File: src/rtl/pipe_skid_register_pkg.sv
// Shared lc3b pipeline types: per-stage payload structs/widths and skid-stage helpers.
package lc3b_types;

    localparam int unsigned WORD_WIDTH = 16;
    localparam int unsigned CTRL_WIDTH = 20;
    localparam int unsigned CC_WIDTH   = 3;
    localparam int unsigned DEST_WIDTH = 3;

    typedef struct packed {
        logic [WORD_WIDTH-1:0] address;
        logic [WORD_WIDTH-1:0] next_instr;
        logic [WORD_WIDTH-1:0] ir;
        logic                  valid;
    } if_id_t;

    typedef struct packed {
        logic [WORD_WIDTH-1:0] address;
        logic [WORD_WIDTH-1:0] next_instr;
        logic [CTRL_WIDTH-1:0] control;
        logic [WORD_WIDTH-1:0] ir;
        logic [DEST_WIDTH-1:0] dest;
        logic                  valid;
    } id_ex_t;

    typedef struct packed {
        logic [WORD_WIDTH-1:0] address;
        logic [WORD_WIDTH-1:0] next_instr;
        logic [CTRL_WIDTH-1:0] control;
        logic [CC_WIDTH-1:0]   cc;
        logic [WORD_WIDTH-1:0] alu_out;
        logic [WORD_WIDTH-1:0] ir;
        logic [DEST_WIDTH-1:0] dest;
        logic                  valid;
    } ex_mem_t;

    typedef struct packed {
        logic [WORD_WIDTH-1:0] next_instr;
        logic [CTRL_WIDTH-1:0] control;
        logic [CC_WIDTH-1:0]   cc;
        logic [WORD_WIDTH-1:0] alu_out;
        logic [WORD_WIDTH-1:0] mem_data;
        logic [WORD_WIDTH-1:0] ir;
        logic [DEST_WIDTH-1:0] dest;
        logic                  valid;
    } mem_wb_t;

    localparam int unsigned IF_ID_WIDTH  = $bits(if_id_t);
    localparam int unsigned ID_EX_WIDTH  = $bits(id_ex_t);
    localparam int unsigned EX_MEM_WIDTH = $bits(ex_mem_t);
    localparam int unsigned MEM_WB_WIDTH = $bits(mem_wb_t);

    // Occupancy encoding is {main_valid, skid_valid}.
    typedef enum logic [1:0] {
        ST_EMPTY = 2'b00,
        ST_ONE   = 2'b10,
        ST_TWO   = 2'b11
    } skid_state_e;

    function automatic logic [15:0] sat_inc16(input logic [15:0] v);
        return (v == 16'hFFFF) ? v : v + 16'd1;
    endfunction

endpackage

File: src/rtl/pipe_skid_register_skid_entry.sv
// One payload slot: data register plus valid bit with load and clear.
module skid_entry #(
    parameter int unsigned             DATA_WIDTH = 16,
    parameter logic [DATA_WIDTH-1:0]   RESET_DATA = '0
) (
    input  logic                  clk,
    input  logic                  reset,
    input  logic                  load,
    input  logic                  clear,
    input  logic [DATA_WIDTH-1:0] d,
    output logic                  valid,
    output logic [DATA_WIDTH-1:0] data
);

    // Load wins over clear; clear drops the valid bit but keeps the data.
    always_ff @(posedge clk) begin
        if (reset) begin
            valid <= 1'b0;
            data  <= RESET_DATA;
        end else if (load) begin
            valid <= 1'b1;
            data  <= d;
        end else if (clear) begin
            valid <= 1'b0;
        end
    end

endmodule

File: src/rtl/pipe_skid_register.sv
// Generic lc3b pipeline stage register with valid/ready, two-entry skid and flush.
// Optional: define PIPE_SKID_STALL_COUNT_EN to add a saturating stall_count output.
import lc3b_types::*;

module pipe_skid_register #(
    parameter int unsigned           DATA_WIDTH = 16,
    parameter logic [DATA_WIDTH-1:0] RESET_DATA = '0
) (
    input  logic                  clk,
    input  logic                  reset,
    input  logic                  flush,
    input  logic                  up_valid,
    output logic                  up_ready,
    input  logic [DATA_WIDTH-1:0] up_data,
    output logic                  down_valid,
    input  logic                  down_ready,
    output logic [DATA_WIDTH-1:0] down_data
`ifdef PIPE_SKID_STALL_COUNT_EN
    ,
    output logic [15:0]           stall_count
`endif
);

    skid_state_e           state_q, state_d;
    logic                  main_load, main_clr, skid_load, skid_clr;
    logic [DATA_WIDTH-1:0] main_d;
    logic                  main_valid, skid_valid;
    logic [DATA_WIDTH-1:0] skid_data;
    logic                  up_xfer, down_xfer;

    assign up_ready   = ~skid_valid;
    assign down_valid = main_valid;
    assign up_xfer    = up_valid & up_ready;
    assign down_xfer  = main_valid & down_ready;

    skid_entry #(.DATA_WIDTH(DATA_WIDTH), .RESET_DATA(RESET_DATA)) u_main (
        .clk   (clk),
        .reset (reset),
        .load  (main_load),
        .clear (main_clr),
        .d     (main_d),
        .valid (main_valid),
        .data  (down_data)
    );

    skid_entry #(.DATA_WIDTH(DATA_WIDTH), .RESET_DATA(RESET_DATA)) u_skid (
        .clk   (clk),
        .reset (reset),
        .load  (skid_load),
        .clear (skid_clr),
        .d     (up_data),
        .valid (skid_valid),
        .data  (skid_data)
    );

    // Occupancy state register.
    always_ff @(posedge clk) begin
        if (reset) begin
            state_q <= ST_EMPTY;
        end else begin
            state_q <= state_d;
        end
    end

    // Next occupancy and entry load/clear strobes; flush empties without loading.
    always_comb begin
        state_d   = state_q;
        main_load = 1'b0;
        main_clr  = 1'b0;
        skid_load = 1'b0;
        skid_clr  = 1'b0;
        main_d    = up_data;
        case (state_q)
            ST_EMPTY: begin
                if (up_xfer) begin
                    main_load = 1'b1;
                    state_d   = ST_ONE;
                end
            end
            ST_ONE: begin
                if (up_xfer && down_xfer) begin
                    main_load = 1'b1;
                end else if (up_xfer) begin
                    skid_load = 1'b1;
                    state_d   = ST_TWO;
                end else if (down_xfer) begin
                    main_clr  = 1'b1;
                    state_d   = ST_EMPTY;
                end
            end
            ST_TWO: begin
                if (down_xfer) begin
                    main_load = 1'b1;
                    main_d    = skid_data;
                    skid_clr  = 1'b1;
                    state_d   = ST_ONE;
                end
            end
            default: begin
                state_d  = ST_EMPTY;
                main_clr = 1'b1;
                skid_clr = 1'b1;
            end
        endcase
        if (flush) begin
            state_d   = ST_EMPTY;
            main_load = 1'b0;
            skid_load = 1'b0;
            main_clr  = 1'b1;
            skid_clr  = 1'b1;
        end
    end

`ifdef PIPE_SKID_STALL_COUNT_EN
    // Saturating count of cycles where downstream holds off a presented payload.
    always_ff @(posedge clk) begin
        if (reset) begin
            stall_count <= 16'd0;
        end else if (main_valid && !down_ready) begin
            stall_count <= sat_inc16(stall_count);
        end
    end
`endif

endmodule

File: config.mk
export PLATFORM = asap7
export DESIGN_NAME = pipe_skid_register
export DESIGN_NICKNAME = d
export VERILOG_FILES = /design/src/rtl/pipe_skid_register_pkg.sv /design/src/rtl/pipe_skid_register_skid_entry.sv /design/src/rtl/pipe_skid_register.sv
export SDC_FILE = /design/constraint.sdc
export NUM_CORES = 1
export LEC_CHECK = 0
export BUFFER_PORTS_ARGS = -buffer_cell BUFx2_ASAP7_75t_R
export CORE_MARGIN = 1.5
export CORE_UTILIZATION = 23
export CORNER = BC
export DETAILED_ROUTE_END_ITERATION = 12
export GPL_TIMING_DRIVEN = 0
export HOLD_SLACK_MARGIN = 6.0
export SLEW_MARGIN = 25
export SYNTH_ARGS = -nofsm -noshare
export SYNTH_HDL_FRONTEND = slang
export SYNTH_HIERARCHICAL = 1
export SYNTH_MINIMUM_KEEP_SIZE = 0
export SYNTH_SLANG_ARGS = --single-unit
export TNS_END_PERCENT = 1
File: constraint.sdc
# times in ps, capacitances in fF
create_clock -name clk -period 200 [get_ports clk]
set_clock_uncertainty 5 [all_clocks]
set_input_delay 20 -clock clk [delete_from_list [all_inputs] [get_ports clk]]
set_output_delay 20 -clock clk [all_outputs]
set_load 1 [all_outputs]
; After elaboration in Yosys (flattened, before gate mapping)
; Index checks and enable logic that the tools add are counted.
[totals]
ff_bits = 36
word_cells = 48
[classes]
eq_ne = 6
muxes = 26
bitwise_logic = 3
reduce_logical = 8
[op_table]
columns = operator, count
row1 = $mux W16, 2
row2 = $mux W1, 15
row3 = $mux W2, 5
row4 = $ne A2 B2 Y1 const B, 3
row5 = $pmux W2 S3, 1
row6 = $reduce_or A2 Y1, 3
row7 = $eq A2 B2 Y1 const B, 2
row8 = $pmux W1 S2, 2
row9 = $reduce_and A4 Y1, 1
row10 = $reduce_bool A2 Y1, 2
row11 = $ne A3 B3 Y1 const B, 1
row12 = $pmux W1 S3, 1
row13 = $and A1 B1 Y1, 2
row14 = $logic_not A2 Y1, 1
row15 = $logic_and A1 B1 Y1, 1
row16 = $not A1 Y1, 1

; Logic depth before layout (Yosys ltp)
; Gate-level depths: netlist (run 1).
[logic_depth]
word_depth = 8
mapped_depth = 9
depth_no_buf = 6

; By module
; Netlist (run 1), hierarchy kept.
[modules_own_cells]
columns = mod, instances, cells_each, area_per_inst_um2
row1 = skid_entry, 2, 89, 11.183
row2 = pipe_skid_register, 1, 60, 6.240

; Worst setup path before layout (run 1)
; Ideal clock, no wire load.
[synth_path]
kind = register to register
from = reg u_main.valid
to = reg u_skid.data[3]
t_arrival_ps = 194.0
required_time_ps = 179.9
slack_ps = -14.1
stages_incl_launch_ff = 10
n_path_buf = 3
synth_period_minus_slack_ps = 214.1
path_cell_list = DFFHQNx1 > INVx1 > AND2x4 > BUFx6f > BUFx6f > NOR2x1 > AND3x1 > BUFx6f > AND2x2 > OA21x2
[synth_between]
elab_chain_len = 5
[synth_lines]
columns = item, line
row1 = "start, declared", pipe_skid_register_skid_entry.sv:11  ; output logic valid,
row2 = "start signal, assigned", pipe_skid_register_skid_entry.sv:18  ; valid <= 1'b0;
row3 = "start signal, assigned", pipe_skid_register_skid_entry.sv:21  ; valid <= 1'b1;
row4 = "start signal, assigned", pipe_skid_register_skid_entry.sv:24  ; valid <= 1'b0;
row5 = $and A1 B1 Y1, pipe_skid_register.sv:34  ; assign down_xfer = main_valid & down_ready;
row6 = $logic_and A1 B1 Y1, pipe_skid_register.sv:81  ; if (up_xfer && down_xfer) begin
row7 = $mux W1, pipe_skid_register.sv:81
row8 = $mux W1, pipe_skid_register.sv:73  ; case (state_q)
row9 = $mux W1, pipe_skid_register.sv:105  ; if (flush) begin
row10 = net skid_load, pipe_skid_register.sv:25  ; logic main_load, main_clr, skid_load, skid_clr;
row11 = "end signal, assigned", pipe_skid_register_skid_entry.sv:19  ; data <= RESET_DATA;
row12 = "end signal, assigned", pipe_skid_register_skid_entry.sv:22  ; data <= d;
row13 = "end, declared", pipe_skid_register_skid_entry.sv:12  ; output logic [DATA_WIDTH-1:0] data
; The timed path passes the listed nets, and every way through them passes these cells.
; A chain may end at the register's enable or synchronous reset.

; Worst setup path after layout (run 1)
[layout_path]
from = reg state_q[0]
to = reg u_main.data[7]
[layout_between]
elab_chain_len = 3
[layout_lines]
columns = item, line
row1 = "start, declared", pipe_skid_register.sv:24  ; skid_state_e state_q, state_d;
row2 = "start signal, assigned", pipe_skid_register.sv:61  ; state_q <= state_d;
row3 = $eq A2 B2 Y1 / $logic_not A2 Y1 (equally long branches), pipe_skid_register.sv:73
row4 = $pmux W1 S3 *, pipe_skid_register.sv:73
row5 = $mux W1 *, pipe_skid_register.sv:105
row6 = net main_load, pipe_skid_register.sv:25
row7 = "end signal, assigned", pipe_skid_register_skid_entry.sv:19
row8 = "end signal, assigned", pipe_skid_register_skid_entry.sv:22
row9 = "end, declared", pipe_skid_register_skid_entry.sv:12
; Mark *: on every way through the listed nets, which the timed path passes. The rest lies on a longest branch.

==> results.json, run 1 <==
{
  "crit_end": "u_main/data[7]$_SDFFE_PP0P_",
  "drive_gt1_share_pct": 55.34,
  "clock-sinks": 36,
  "hold_class": "primary input to register",
  "crit_path_end_kind": "register",
  "ir_worst_vdd_mv": 4.598,
  "min_period_ps": 196.3,
  "die_x_um": 14.15,
  "fin_util_pct": 30.80,
  "drt-vias-per-instance": 5.147,
  "grt_pass1_wl_um": 931,
  "synthCells": 238,
  "reg2reg_depth": 6,
  "p_leak_nw": 24.67,
  "wirelength_um": 578,
  "io_pins": 39,
  "postPlaceCellArea_um2": 33.84,
  "r2r_slack_ps": 4,
  "num_vias": 2002,
  "worstReg2RegStart": "state_q[0]$_SDFFE_PP0P_",
  "core_um2": 120.1,
  "seq_area_frac_synth_pct": 36.70,
  "hold_violations": 0,
  "fin_ws_ps": 3.727,
  "slew_viol_final": 0,
  "worstSetupPathType": "register to register",
  "dpl.hpwl_um": 441.7,
  "clk_latency_ps": 42,
  "tns_ps": 0,
  "drt_iter0_drc": 7,
  "rsz0062_at_grt": "yes",
  "max-slew-margin-rel_pct": 88.21,
  "drt_pass1_iterations": 4,
  "antenna_left": 0,
  "hold_ws_ps": 11.76,
  "power.density_mw_per_mm2": 17530,
  "status": "complete, no violations",
  "syn_area_per_cell_um2": 0.1202,
  "cts-root-buf": "BUFx4",
  "crit_family": "flip-flops",
  "wl_per_cell_um": 1.486,
  "post-route-period-util_pct": 98.14,
  "synth_area_leader_cell": "DFFHQNx1",
  "dp.cells": 356,
  "tightest_slew_ps": 37.72,
  "clk_pin_slew_ps": 19,
  "yosysWarnings": 34,
  "critPathMaxStageDelay_ps": 53,
  "power_mw": 0.6487,
  "track_usage_pct": 3.656,
  "h-tree-depth": 2,
  "cts_made_buffers": 5,
  "synth_cell_types": 19,
  "num-nets-final": 329,
  "final_cells": 389,
  "path_max_fanout": 10,
  "fp-row-count": 40,
  "synthesis.nets": 259,
  "worstPathCellList": "NOR2x2 > BUFx6f > OA211x2 > BUFx6f > NOR2x1 > OA21x2",
  "grt_pass1_vias": 2031,
  "cts_tree": "done",
  "grt_overflow_total": 0,
  "netlist_area_um2": 28.61,
  "slowest_stage": "DFFHQNx2",
  "gp_routability_congestion": 0.5238,
  "crit_cells": 6,
  "antenna_cells": 0,
  "floorplan.initialDensity_pct": 23.81,
  "io_buffers": 38,
  "syn_to_final_growth_pct": 29.36,
  "timing.rr.end": "u_main/data[7]$_SDFFE_PP0P_",
  "grt_max_degree": 20,
  "clockBufferDepth": 2,
  "worstPathArrival_ps": 227,
  "setup.worst_path.start": "state_q[0]$_SDFFE_PP0P_",
  "post-place-ws_ps": -8.140,
  "final-setup-viol-count": 0,
  "die_h_um": 14.15,
  "cp-start-kind": "register",
  "die-area_um2": 200.3,
  "final_area_um2": 37.00,
  "max_freq_mhz": 5095,
  "ys_ff_latch": 36,
  "nFillCells": 597,
  "yosys-top-cells-area": "DFFHQNx1 37%, OA21x2 12%, NOR2x1 11%",
  "synth.top_cell.area_share_pct": 36.70,
  "drcViolationCount": 0,
  "worstPathBufferInverterCount": 2,
  "cp.required_ps": 230,
  "crit_top_cell": "BUFx6f",
  "max-cap-violations": 0
}
==> per-layer routing <==
metal  vias to the layer above  routed length [um]  global-route usage (%)
M7                           -                   0                       0
M1                         880                   -                       -
M3                          65                 271                   7.130
M6                           0                   0                       0
M5                           0                  35                   1.804
M4                          28                  22                  0.9816
M2                        1029                 250                   7.981
==> repair_timing <==
item,4_1_cts,5_1_grt
cloned,2,0
resized for setup,5,0
setup buffers,2,0
endpoints found under the setup margin,17,2
hold buffers,22,0
pin swaps,1,1
endpoints found under the hold margin,26,0
==> layout make-up <==
type / count / area (um^2) / area share, %
well taps: 80 / 2.333 / 6.304
multi-input cells: 149 / 14.46 / 39.09
inverters: 40 / 1.793 / 4.846
repair buffers: 64 / 4.811 / 13.00
plain buffers: 12 / 1.837 / 4.965
clock inverters: 1 / 0.07290 / 0.1970
clock buffers: 7 / 1.181 / 3.191
flip-flops and latches: 36 / 10.51 / 28.41
==> how the worst min path moves through the flow <==
stage | start | end | slack [ps] | cells past startpoint
finish | up_data[4] | u_skid/data[4]$_SDFFE_PP0P_ | 12 | 4
floorplan | flush | state_q[0]$_SDFFE_PP0P_ | 22 | 2
detailed placement | flush | state_q[1]$_SDFFE_PP0P_ | 40 | 3
global route | up_data[4] | u_skid/data[4]$_SDFFE_PP0P_ | 10 | 4
CTS | reset | u_main/valid$_SDFFE_PP0P_ | 11 | 4
global placement | flush | state_q[1]$_SDFFE_PP0P_ | 40 | 3
==> flip-flops by register name, indices dropped and copies added, names as in the netlist <==
register / cells
u_skid/data: 16
state_q: 2
u_main/valid: 1
u_skid/valid: 1
u_main/data: 16
==> cell families after synthesis <==
family,share of synthesized area (%)
buffers and inverters,13.15
DFF,36.70
AOI/OAI and AO/OA,20.18
and+or+nand+nor,29.97
==> synth_stat cells <==
library cell and instances:
BUFx2 2, BUFx12f 2, AND2x4 7, OA211x2 1, AO21x1 9, AND3x1 20
AND2x2 26, NOR2x2 1, BUFx6f 9, NAND2x2 1, AOI21x1 1, OA21x2 35
DFFHQNx1 36, AO21x2 10, INVx2 2, INVx1 38, NAND2x1 1, AO221x2 1
NOR2x1 36
==> power by group <==
part	switching [mW]	internal [mW]
clock	0.101	0.162
sequential	0.00646	0.283
combinational	0.0413	0.0551
==> placed cells by master (no fill, tap or decap), drive strengths merged <==
cell / count
NAND2: 2
AO221: 1
OA211: 1
NOR2: 37
OA21: 35
BUF: 83
AO21: 19
AND2: 33
DFFHQN: 36
AND3: 20
AOI21: 1
INV: 41
==> worst register-to-register path, stage by stage (launching register included) <==
cell,delay (ps)
DFFHQNx2,53
NOR2x2,23
BUFx6f,24
OA211x2,33
BUFx6f,22
NOR2x1,13
OA21x2,16
(Power assumes the default switching activity.)
==> run 2: changes to the inputs <==
GPL_ROUTABILITY_DRIVEN = 1   (was not set)
SETUP_SLACK_MARGIN = 50.0   (was not set)
==> results.json, run 2 (synthesized netlist as in run 1, its figures left out) <==
{
  "post-place-ws_ps": -3.195,
  "io_buffers": 38,
  "cp-start-kind": "register",
  "min_path_cells": 4,
  "clockBufferDepth": 2,
  "postPlaceCellArea_um2": 34.02,
  "dp.cells": 356,
  "clk_pin_slew_ps": 16,
  "die_h_um": 14.15,
  "num_vias": 2077,
  "grt_max_degree": 11,
  "final_cells": 395,
  "die_x_um": 14.15,
  "tightest_slew_ps": 30.31,
  "clk_latency_ps": 41,
  "cts_tree": "done",
  "wirelength_um": 589,
  "hold_class": "primary input to register",
  "floorplan.initialDensity_pct": 23.81,
  "drt_pass1_iterations": 2,
  "die-area_um2": 200.3,
  "num-nets-final": 336,
  "final_area_um2": 37.43,
  "antenna_cells": 0,
  "min_period_ps": 188.1,
  "drive_gt1_share_pct": 56.51,
  "grt_overflow_total": 0,
  "top_regs": "u_main/data: 16 flops, u_skid/data: 16 flops, state_q: 2 flops",
  "dpl.hpwl_um": 442.2,
  "cp.required_ps": 229,
  "drt-vias-per-instance": 5.258,
  "track_usage_pct": 3.744,
  "drt_iter0_drc": 20,
  "ir_worst_vdd_mv": 4.257,
  "syn_to_final_growth_pct": 30.84,
  "final-setup-viol-count": 0,
  "wl_per_cell_um": 1.491,
  "cts_made_buffers": 5,
  "p_leak_nw": 25.20,
  "max-cap-violations": 0,
  "power_mw": 0.5806,
  "antenna_left": 0,
  "slew_viol_final": 0,
  "worstSetupPathType": "register to register",
  "mostFrequentLayoutCell": "BUFx2",
  "path_max_fanout": 8,
  "cts-root-buf": "BUFx4",
  "fin_ws_ps": 11.94,
  "clock-sinks": 36,
  "h-tree-depth": 2,
  "rsz0062_at_grt": "yes",
  "worstPathArrival_ps": 217,
  "crit_path_end_kind": "register",
  "grt_pass1_vias": 2031,
  "drcViolationCount": 0,
  "grt_pass1_wl_um": 951,
  "fp-row-count": 40,
  "hold_violations": 0,
  "post-route-period-util_pct": 94.03,
  "power.density_mw_per_mm2": 15510,
  "core_um2": 120.1,
  "tns_ps": 0,
  "fin_util_pct": 31.15,
  "status": "complete, no violations",
  "layout_common_cells": "62 x BUFx2, 37 x INVx1, 35 x NOR2x1, 35 x OA21x2, 35 x DFFHQNx1",
  "reg2reg_depth": 9,
  "gp_routability_congestion": 0.5278,
  "max-slew-margin-rel_pct": 90.53,
  "hold_ws_ps": 12.15,
  "io_pins": 39,
  "max_freq_mhz": 5318
}
==> run 2: path summary, 6_finish.rpt <==
check	start	endpoint	slack, ps
setup / recovery	u_main/valid$_SDFFE_PP0P_	u_skid/data[4]$_SDFFE_PP0P_	12
hold / removal	reset	u_main/valid$_SDFFE_PP0P_	12
setup reg to reg	u_main/valid$_SDFFE_PP0P_	u_skid/data[4]$_SDFFE_PP0P_	12
hold reg to reg	u_main/data[4]$_SDFFE_PP0P_	u_main/data[4]$_SDFFE_PP0P_	44
==> run 2: critical path, cell delays in order (launching register included) <==
cell and delay (ps):
DFFHQNx1 44, INVx2 8, AND2x4 15, BUFx6f 12, BUFx12f 12, NOR2x2 7
AND3x4 27, BUFx6f 17, AND2x2 14, OA21x2 14
==> run 2: layout make-up <==
type,count,area (um^2)
buffer,13,2.100
clock buffer,7,0.8165
fill,581,82.71
inverter,40,1.793
multi-input combinational,149,14.52
sequential,36,10.51
tap,80,2.333
timing repair buffer,70,5.351
==> run 2: metal layers <==
layer | track usage, % | wire, um | vias to the layer above
M1 | - | - | 893
M2 | 8.255 | 258 | 1066
M3 | 7.406 | 275 | 89
M4 | 0.9215 | 25 | 29
M5 | 1.700 | 30 | 0
M6 | 0 | 0 | 0
M7 | 0 | 0 | -
==> run 2: report_power, final <==
part,internal (mW),total (mW),switching (mW)
registers,0.283,0.290,0.00644
clock network,0.0999,0.190,0.0902
logic,0.0584,0.101,0.0425
total,0.441,0.581,0.139
==> run 2: timing repair <==
action                                 in CTS  in global routing
setup buffers                               8                  1
pin swaps                                   8                  1
resized for setup                           5                  0
gates cloned                                2                  0
setup endpoints to repair                  34                 35
hold buffers                               21                  0
endpoints found under the hold margin      26                  0
==> run 3: changes to the inputs <==
CORE_UTILIZATION = 45   (was 23)
GPL_ROUTABILITY_DRIVEN = not set   (was 1)
PLACE_DENSITY = 0.7   (was not set)
==> results.json, run 3 (synthesized netlist as in run 1, its figures left out) <==
{
  "layout_common_cells": "65 x BUFx2, 37 x INVx1, 35 x NOR2x1, 35 x OA21x2, 35 x DFFHQNx1",
  "io_pins": 39,
  "min_period_ps": 193.6,
  "crit_top_cell": "BUFx6f",
  "worstPathArrival_ps": 221,
  "die_x_um": 10.97,
  "drive_gt1_share_pct": 56.37,
  "syn_to_final_growth_pct": 29.87,
  "h-tree-depth": 2,
  "clk_pin_slew_ps": 26,
  "hold_start": "reset",
  "p_leak_nw": 25.82,
  "mostFrequentLayoutCell": "BUFx2",
  "die-area_um2": 120.4,
  "grt_pass1_wl_um": 872,
  "max_freq_mhz": 5165,
  "clockBufferDepth": 2,
  "clk_latency_ps": 39,
  "drt_pass1_iterations": 2,
  "grt_overflow_total": 0,
  "max-slew-margin-rel_pct": 90.89,
  "drt_iter0_drc": 30,
  "drcViolationCount": 0,
  "floorplan.initialDensity_pct": 46.02,
  "worstReg2RegStart": "u_main/valid$_SDFFE_PP0P_",
  "dp.cells": 334,
  "setup.worst_path.start": "u_main/valid$_SDFFE_PP0P_",
  "cp-start-kind": "register",
  "hold_class": "primary input to register",
  "tightest_slew_ps": 29.16,
  "path_max_fanout": 8,
  "wl_per_cell_um": 1.425,
  "ir_worst_vdd_mv": 4.030,
  "grt_pass1_vias": 1977,
  "postPlaceCellArea_um2": 33.37,
  "hold_ws_ps": 12.90,
  "track_usage_pct": 5.583,
  "final-setup-viol-count": 0,
  "cts_made_buffers": 5,
  "nFillCells": 373,
  "slew_viol_final": 0,
  "cp.required_ps": 227,
  "max-cap-violations": 0,
  "die_h_um": 10.97,
  "antenna_left": 0,
  "worstSetupPathType": "register to register",
  "num-nets-final": 334,
  "wirelength_um": 530,
  "hold_violations": 0,
  "drt-vias-per-instance": 5.323,
  "crit_path_end_kind": "register",
  "power_mw": 0.6236,
  "top_regs": "u_main/data: 16 flops, u_skid/data: 16 flops, state_q: 2 flops",
  "clock-sinks": 36,
  "power.density_mw_per_mm2": 16790,
  "cts-root-buf": "BUFx2",
  "critPathMaxStageDelay_ps": 46,
  "gp_routability_congestion": 0.5044,
  "ff_latch_area_um2": 10.51,
  "antenna_cells": 0,
  "multi_input_area_um2": 14.58,
  "status": "complete, no violations",
  "worstPathBufferInverterCount": 4,
  "io_buffers": 38,
  "core_um2": 62.15,
  "cts_tree": "done",
  "slowest_stage": "DFFHQNx1",
  "worstPathCellList": "INVx2 > AND2x4 > BUFx6f > BUFx12f > NOR2x2 > AND3x4 > BUFx6f > AND2x2 > OA21x2",
  "rsz0062_at_grt": "yes",
  "fp-row-count": 29,
  "final_cells": 372,
  "num_vias": 1980,
  "crit_family": "simple AND/OR/NAND/NOR gates",
  "grt_max_degree": 13,
  "final_area_um2": 37.15,
  "post-route-period-util_pct": 96.81,
  "dpl.hpwl_um": 375.4
}
==> run 3: worst paths after layout <==
check,endpoint,slack (ps),depth (start not counted)
worst max-delay path,u_skid/data[6]$_SDFFE_PP0P_,6,9
worst min-delay path,u_main/valid$_SDFFE_PP0P_,13,4
worst max register to register,u_skid/data[6]$_SDFFE_PP0P_,6,9
worst min register to register,u_skid/data[1]$_SDFFE_PP0P_,45,2
==> run 3: power breakdown <==
part | internal (mW) | total (mW) | switching [mW]
Combinational | 0.0577 | 0.0994 | 0.0417
Clock | 0.137 | 0.236 | 0.0994
Sequential | 0.282 | 0.288 | 0.00625
==> run 3: worst reg2reg max path, stage by stage, from the launching register on <==
cell	delay [ps]
DFFHQNx1	46
INVx2	10
AND2x4	16
BUFx6f	13
BUFx12f	13
NOR2x2	7
AND3x4	27
BUFx6f	20
AND2x2	15
OA21x2	15
==> run 3: timing repair <==
| item | in CTS | in global routing |
|---|---|---|
| hold buffers | 20 | 0 |
| setup buffers | 7 | 1 |
| resized for setup | 5 | 2 |
| pin swaps | 6 | 1 |
| endpoints found under the hold margin | 26 | 0 |
| setup endpoints to repair | 34 | 37 |
| cloned | 2 | 0 |
==> run 3: metrics by stage <==
step	TNS [ps]	setup slack, ps	util [%]
global route	0	2.653	59.77
floorplan	0	8.920	-
global placement	-14.89	-1.834	53.69
CTS	0	9.301	59.35
detailed placement	-12.42	-1.770	53.69
finish	0	6.387	59.77
==> run 3: area by class of cell <==
type                            count  area share, %
Sequential cell                    36          28.30
Buffer                             13          5.965
Inverter                           40          4.827
Tap cell                           58          4.553
Timing Repair Buffer               68          14.13
Clock buffer                        7          2.787
Multi-Input combinational cell    149          39.25
Clock inverter                      1         0.1962
==> run 3: metal layers <==
metal  up-vias  wire, um  global-route usage (%)
M6           0         0                       0
M3          74       248                   11.13
M2         992       223                   11.93
M5           0        25                   2.206
M7           -         0                       0
M1         890         -                       -
M4          24        33                   1.807
